$ cat src/rtl/cache_pkg.sv
// Shared defaults, write-way selection encoding and LRU age helpers for the
// set-associative line store.
package cache_pkg;

    localparam int unsigned DEF_NUM_SETS = 16;
    localparam int unsigned DEF_NUM_WAYS = 2;
    localparam int unsigned DEF_TAG_W    = 8;
    localparam int unsigned DEF_DATA_W   = 64;

    typedef enum logic [1:0] {
        SEL_HIT,
        SEL_FREE,
        SEL_VICTIM
    } wr_sel_e;

    // Ages younger than the accessed way grow older by one; the accessed way becomes youngest.
    function automatic int unsigned lru_age_next(input int unsigned age,
                                                 input int unsigned acc_age,
                                                 input logic        is_acc);
        if (is_acc)
            return 0;
        if (age < acc_age)
            return age + 1;
        return age;
    endfunction

    function automatic logic lru_is_victim(input int unsigned age,
                                           input int unsigned num_ways);
        return age == num_ways - 1;
    endfunction

endpackage

$ cat src/rtl/cachemem_lru.sv
// Per-set true-LRU age tracker: one age per way, always a permutation of
// 0..NUM_WAYS-1; the oldest way is reported as the replacement victim.
module cachemem_lru
    import cache_pkg::*;
#(
    parameter  int unsigned NUM_WAYS = DEF_NUM_WAYS,
    localparam int unsigned WAY_W    = $clog2(NUM_WAYS)
) (
    input  logic             clock,
    input  logic             reset,
    input  logic             acc_en,
    input  logic [WAY_W-1:0] acc_way,
    output logic [WAY_W-1:0] victim_way
);

    logic [WAY_W-1:0] age [NUM_WAYS];

    always_ff @(posedge clock) begin
        if (reset) begin
            for (int unsigned w = 0; w < NUM_WAYS; w++)
                age[w] <= WAY_W'(w);
        end else if (acc_en) begin
            for (int unsigned w = 0; w < NUM_WAYS; w++)
                age[w] <= WAY_W'(lru_age_next(32'(age[w]), 32'(age[acc_way]),
                                              acc_way == WAY_W'(w)));
        end
    end

    always_comb begin
        victim_way = '0;
        for (int unsigned w = 0; w < NUM_WAYS; w++)
            if (lru_is_victim(32'(age[w]), NUM_WAYS))
                victim_way = WAY_W'(w);
    end

endmodule

$ cat src/rtl/cachemem_assoc.sv
// Set-associative line store with per-set LRU replacement, invalidate, and a
// registered one-cycle writeback pulse for dirty lines that leave the store.
module cachemem_assoc
    import cache_pkg::*;
#(
    parameter  int unsigned NUM_SETS = DEF_NUM_SETS,
    parameter  int unsigned NUM_WAYS = DEF_NUM_WAYS,
    parameter  int unsigned TAG_W    = DEF_TAG_W,
    parameter  int unsigned DATA_W   = DEF_DATA_W,
    localparam int unsigned IDX_W    = $clog2(NUM_SETS),
    localparam int unsigned WAY_W    = $clog2(NUM_WAYS)
) (
    input  logic              clock,
    input  logic              reset,
    input  logic              rd_en,
    input  logic [IDX_W-1:0]  rd_idx,
    input  logic [TAG_W-1:0]  rd_tag,
    output logic [DATA_W-1:0] rd_data,
    output logic              rd_valid,
    input  logic              wr_en,
    input  logic [IDX_W-1:0]  wr_idx,
    input  logic [TAG_W-1:0]  wr_tag,
    input  logic [DATA_W-1:0] wr_data,
    input  logic              wr_dirty,
    input  logic              inv_en,
    input  logic [IDX_W-1:0]  inv_idx,
    input  logic [TAG_W-1:0]  inv_tag,
    output logic              evict_valid,
    output logic [TAG_W-1:0]  evict_tag,
    output logic [IDX_W-1:0]  evict_idx,
    output logic [DATA_W-1:0] evict_data
);

    logic [NUM_SETS-1:0][NUM_WAYS-1:0] valid, dirty;
    logic [TAG_W-1:0]  tag_mem  [NUM_SETS][NUM_WAYS];
    logic [DATA_W-1:0] data_mem [NUM_SETS][NUM_WAYS];

    logic [WAY_W-1:0]    victim_way [NUM_SETS];
    logic [WAY_W-1:0]    acc_way    [NUM_SETS];
    logic [NUM_SETS-1:0] acc_en;

    int unsigned      rd_hits;
    logic [WAY_W-1:0] rd_way;
    wr_sel_e          wr_sel;
    logic [WAY_W-1:0] wr_way, hit_way, free_way, inv_way, ev_way;
    logic             wr_hit, wr_free, inv_hit, inv_go, ev_now, evict_q;
    logic [IDX_W-1:0] ev_idx;

    always_comb begin
        rd_hits = 0;
        rd_way  = '0;
        for (int unsigned w = 0; w < NUM_WAYS; w++)
            if (valid[rd_idx][w] && tag_mem[rd_idx][w] == rd_tag) begin
                rd_hits++;
                rd_way = WAY_W'(w);
            end
    end

    assign rd_valid = (rd_hits == 1);
    assign rd_data  = data_mem[rd_idx][rd_way];

    always_comb begin
        wr_hit   = 1'b0;
        wr_free  = 1'b0;
        hit_way  = '0;
        free_way = '0;
        for (int unsigned w = 0; w < NUM_WAYS; w++) begin
            if (!wr_hit && valid[wr_idx][w] && tag_mem[wr_idx][w] == wr_tag) begin
                wr_hit  = 1'b1;
                hit_way = WAY_W'(w);
            end
            if (!wr_free && !valid[wr_idx][w]) begin
                wr_free  = 1'b1;
                free_way = WAY_W'(w);
            end
        end
        if (wr_hit) begin
            wr_sel = SEL_HIT;
            wr_way = hit_way;
        end else if (wr_free) begin
            wr_sel = SEL_FREE;
            wr_way = free_way;
        end else begin
            wr_sel = SEL_VICTIM;
            wr_way = victim_way[wr_idx];
        end
    end

    // A write takes the access slot of its set; reads only touch LRU on a hit.
    always_comb begin
        for (int unsigned s = 0; s < NUM_SETS; s++) begin
            acc_en[s]  = 1'b0;
            acc_way[s] = rd_way;
            if (wr_en && wr_idx == IDX_W'(s)) begin
                acc_en[s]  = 1'b1;
                acc_way[s] = wr_way;
            end else if (rd_en && rd_valid && rd_idx == IDX_W'(s)) begin
                acc_en[s] = 1'b1;
            end
        end
    end

    always_comb begin
        inv_hit = 1'b0;
        inv_way = '0;
        for (int unsigned w = 0; w < NUM_WAYS; w++)
            if (!inv_hit && valid[inv_idx][w] && tag_mem[inv_idx][w] == inv_tag) begin
                inv_hit = 1'b1;
                inv_way = WAY_W'(w);
            end
        inv_go = inv_en && !wr_en && inv_hit;
        ev_now = 1'b0;
        ev_way = wr_way;
        ev_idx = wr_idx;
        if (wr_en) begin
            ev_now = (wr_sel == SEL_VICTIM) && valid[wr_idx][wr_way] && dirty[wr_idx][wr_way];
        end else if (inv_go) begin
            ev_now = dirty[inv_idx][inv_way];
            ev_way = inv_way;
            ev_idx = inv_idx;
        end
    end

    always_ff @(posedge clock) begin
        if (reset) begin
            valid   <= '0;
            dirty   <= '0;
            evict_q <= 1'b0;
        end else begin
            evict_q <= ev_now;
            if (wr_en) begin
                valid[wr_idx][wr_way] <= 1'b1;
                dirty[wr_idx][wr_way] <= wr_dirty | ((wr_sel == SEL_HIT) & dirty[wr_idx][wr_way]);
            end else if (inv_go) begin
                valid[inv_idx][inv_way] <= 1'b0;
                dirty[inv_idx][inv_way] <= 1'b0;
            end
        end
    end

    always_ff @(posedge clock) begin
        if (ev_now) begin
            evict_tag  <= tag_mem[ev_idx][ev_way];
            evict_idx  <= ev_idx;
            evict_data <= data_mem[ev_idx][ev_way];
        end
        if (wr_en && !reset) begin
            tag_mem[wr_idx][wr_way]  <= wr_tag;
            data_mem[wr_idx][wr_way] <= wr_data;
        end
    end

    // Gating with reset drops a writeback that is due in the same cycle reset arrives.
    assign evict_valid = evict_q && !reset;

    for (genvar s = 0; s < NUM_SETS; s++) begin : g_set
        cachemem_lru #(
            .NUM_WAYS (NUM_WAYS)
        ) u_lru (
            .clock      (clock),
            .reset      (reset),
            .acc_en     (acc_en[s]),
            .acc_way    (acc_way[s]),
            .victim_way (victim_way[s])
        );
    end

endmodule

$ cat config.mk
export PLATFORM = ihp-sg13g2
export DESIGN_NAME = cachemem_assoc
export DESIGN_NICKNAME = d
export VERILOG_FILES = /design/src/rtl/cache_pkg.sv /design/src/rtl/cachemem_lru.sv /design/src/rtl/cachemem_assoc.sv
export SDC_FILE = /design/constraint.sdc
export NUM_CORES = 2
export LEC_CHECK = 0
export BUFFER_PORTS_ARGS = -buffer_cell sg13g2_buf_2
export CAP_MARGIN = 25
export CORE_ASPECT_RATIO = 0.7
export CORE_MARGIN = 20
export CORE_UTILIZATION = 50
export CTS_CLUSTER_SIZE = 8
export DETAILED_ROUTE_END_ITERATION = 12
export PLACE_DENSITY_LB_ADDON = 0.05
export SLEW_MARGIN = 20
export SYNTH_ARGS = -nofsm -noshare
export SYNTH_HDL_FRONTEND = slang
export SYNTH_HIERARCHICAL = 1
export SYNTH_SLANG_ARGS = --single-unit
$ cat constraint.sdc
create_clock -name clock -period 4.8 [get_ports clock]
set_input_delay 0.24 -clock clock [delete_from_list [all_inputs] [get_ports clock]]
set_output_delay 0.24 -clock clock [all_outputs]
set_load 0.05 [all_outputs]
==> impl_results.md <==
* Placed insts at roughly 13000
* Status: complete, but fails checks
* Minimum clock period at 4390 ps
* WL Metal3 at 344000 µm
* Final #Nets at approximately 13000
* Actual slew at the worst max-slew pin at about 1100 ps
* DR vias/cell at between 7 and 8
* RSZ-0062 raised after global routing: no
* Final Hold Fails at 0
* Synth top area share at 0.477
* Seq/Total Area, Yosys at 0.477
* Crit path DAT at between 4000 and 5000 ps
* Area Overhead vs Synth at 14.8%
* Pin count of the biggest net entering global routing at 9
* # rows at ~160
* Critical path class: input port to flip-flop
* Number of clock buffers inserted by TritonCTS at 383
* CTS H-Tree Depth at 6
* Die area at about 570000 µm²
* Comb pwr share at 0.109
* GRT overflow at 0
* Slew HR at 0.547
* Most common cell in the netlist: mux2_1
* Num Clock Sinks at about 2500
* Compound-gate portion of the synthesized area at 0.0218
* Leakage at around 15000 nW
* Hold depth at 3
* Core Footprint at 506000 µm²
* XOR/XNOR Fraction of Synth Area at 0.00319
* Synth Area per Inst at between 20 and 30 µm²
* Syn Std Cell Area at approximately 250000 µm²
* Seq cells post-synth at roughly 2500
* Switch share at 0.186
* Ys flop type: dfrbpq_1
* Dominant cell type by area after synthesis: dfrbpq_1
* Number of max-cap violations at 0
* Worst hold path type: input port to flip-flop
* Worst Hold Path EP: data_mem[14][51]
* Sequential power share at 0.564
* Worst Setup Start Kind: input port
* Simple-Gate Fraction of Synth Area at 0.0377
* Crit path required time at 5140 ps
* Initial antenna violation count at 27
* Crit Reg-Reg Endpoint: data_mem[0][112]
* Metal2 WL at 334000 µm
* Power Internal at between 40 and 50 mW
* Final ANT Viol Nets at 0
* Worst vdd ir at approximately 0.0042 V
* Reg2Reg Depth at 14
* Tapcell Cnt at 0
* Routed via count at approximately 90000
* Ys Warns at 19
* Layout cell share with drive strength beyond 1 at 0.0943
* Global-route wire length before repair at ~960000 µm
* Clock skew at 20.7 ps
* Post-synth cell types at 43
* Dpl hpwl at ~540000 µm
* NetSw at 10.5 mW
* Post-Syn Instances at between 9000 and 10000
* Setup-failing EPs final at 0
* Final TNS setup at 0 ps
* Root buf cell: buf_16
* Routed WL per cell at 53.7 µm
* Clk slew on worst S/H paths at 30 ps
* CTS tree: built
* Postcts setup bufs at 0
* Post-synth top cells: mux2_1 (2593), dfrbpq_1 (2477), mux4_1 (1400)
* Starting density of the core at 0.503
* Routed WL at between 700000 and 800000 µm
* CP endpoint kind: flip-flop
* Hold_sp: wr_data[51]
* Vias in the first global route at between 90000 and 100k
* Final non-filler cell total at about 13000
* Reg-to-reg slack, setup at about 620 ps
* Starting DRT DRC Count at just under 6000
* Failing checks: fanout limit
* DIE WIDTH at about 890 µm
* Synth area leaders: dfrbpq_1 (48%), mux4_1 (21%), mux2_1 (18%)
* Fmax at 0.228 GHz
* Cell Pwr Density at approximately 190 nW/µm²
* First-pass DRT Iterations at 5
* Max-slew violations at 0
* Die span in y at ~640 µm
* Clock buffer depth at 4
* Routability cong. at 0.517
* Largest family of logic cells by synthesized area: multiplexers
* Mux cell area share after synthesis at 0.394
* # IOs at approximately 250
* Port buffer count at 247
* Clock power frac at 0.327
* Pins over their fanout limit at 3
* Fin crit share at 0.915
* Max FO, Critical Path at 8
* Core Util, Final at 0.578
* GRT Util Overall at 0.152
* Post-route DRC at 0
* R2R Path Start: tag_mem[12][9]
* Clock latency on the worst-skew pair at 470 ps
* Metal4 WL post-DR at roughly 22000 µm
-- layer usage --
layer	part of all wire	vias to the layer above	global-route usage
Metal1	-	44100	-
Metal2	0.47	45500	0.335
Metal3	0.49	2570	0.273
Metal4	0.031	117	0.00473
Metal5	0.0043	-	0.00188
-- how the worst max path moves through the flow --
stage | start | endpoint | slack, ps | depth (start not counted)
after floorplan | rd_idx[1] | g_set[3].u_lru/age[0] | 1970 | 18
after global placement | inv_idx[1] | evict_data[1] | 10 | 21
after detailed placement | inv_idx[1] | evict_data[13] | 2 | 21
after CTS | inv_idx[1] | evict_data[1] | 630 | 21
after global routing | inv_idx[1] | evict_data[1] | 430 | 20
final | inv_idx[1] | evict_data[1] | 410 | 20
-- what timing repair did --
| action | CTS | global route |
|---|---|---|
| hold buffers | 69 | 0 |
| gates resized for setup | 0 | 0 |
| endpoints found under the hold margin | 445 | 0 |
-- state kept, by name, indices dropped and copies added (netlist names) --
signal and flops:
dirty 32, data_mem 2048, evict_tag 8, evict_data 64
tag_mem 256, evict_q 1, evict_idx 4, valid 32
g_set.u_lru/age 32
-- power groups by stage --
stage,Combinational [mW],Sequential (mW),Clock [mW]
after floorplan,5.02,31.5,0
after global placement,5.98,32.0,0
after detailed placement,6.02,32.1,0
after CTS,6.11,31.9,18.5
after global routing,6.52,32.1,19.2
final,6.17,31.9,18.5
-- critical path, stage by stage --
cell and delay [ps]:
buf_2 120, buf_2 190, buf_1 220, buf_1 220
buf_1 180, mux2_1 190, mux4_1 250, xor2_1 140
nor3_1 60, a22oi_1 320, nand2b_1 290, nand2_2 200
a21o_2 330, nor2_1 830, buf_8 290, buf_2 170
nand3_1 110, nand3_1 70, a221oi_1 130, mux2_1 160
-- metrics by stage --
stage	power (mW)	setup slack [ps]	hold WS [ps]	area (µm²)
after floorplan	36.5	1970	287	272000
after global placement	38.0	13.7	296	273000
final	56.7	409	202	292000
after CTS	56.5	627	36.7	292000
after global routing	57.8	427	78.2	292000
after detailed placement	38.1	1.74	300	273000
-- area by class of cell --
cell class                      instances  area (µm²)
Antenna cell                            6        32.7
Clock buffer                          394       17900
Fill cell                           24400      214000
Inverter                              128         704
Multi-Input combinational cell       5676      116000
Sequential cell                      2477      121000
Tie cell                             2477       18000
Timing Repair Buffer                 1941       17900
-- cells in the final DEF (no fill, tap or decap), types with 5 or more instances in the layout --
cell	count
buf_8	74
and4_1	9
buf_1	1099
nand3_1	127
buf_4	118
antennanp	6
nor2_1	205
nor4_2	13
xnor2_1	13
a21oi_2	20
a21oi_1	138
nor2b_1	42
nor2_2	5
nand4_1	39
a21o_1	46
xor2_1	43
tiehi	2477
buf_2	580
a22oi_1	110
mux4_1	1400
and2_1	56
nor3_2	20
nor4_1	19
and3_1	25
dfrbpq_1	2477
buf_16	395
dlygate4sd3_1	69
nor3_1	45
a221oi_1	45
inv_1	126
or2_1	69
o21ai_1	173
nand2b_1	87
nand2_1	314
or3_1	5
mux2_1	2593
-- logic make-up (layout without fill, tap and decap cells) --
| group | Yosys count | in the layout |
|---|---|---|
| other | 17 | 2483 |
| AND/OR/NAND/NOR | 1093 | 1093 |
| AO/OA/AOI/OAI | 533 | 533 |
| multiplexers | 3994 | 3994 |
| buffers and inverters | 1560 | 2463 |
| XOR/XNOR | 56 | 56 |
| flip-flops | 2477 | 2477 |
Power figures use the tool's default switching activity.
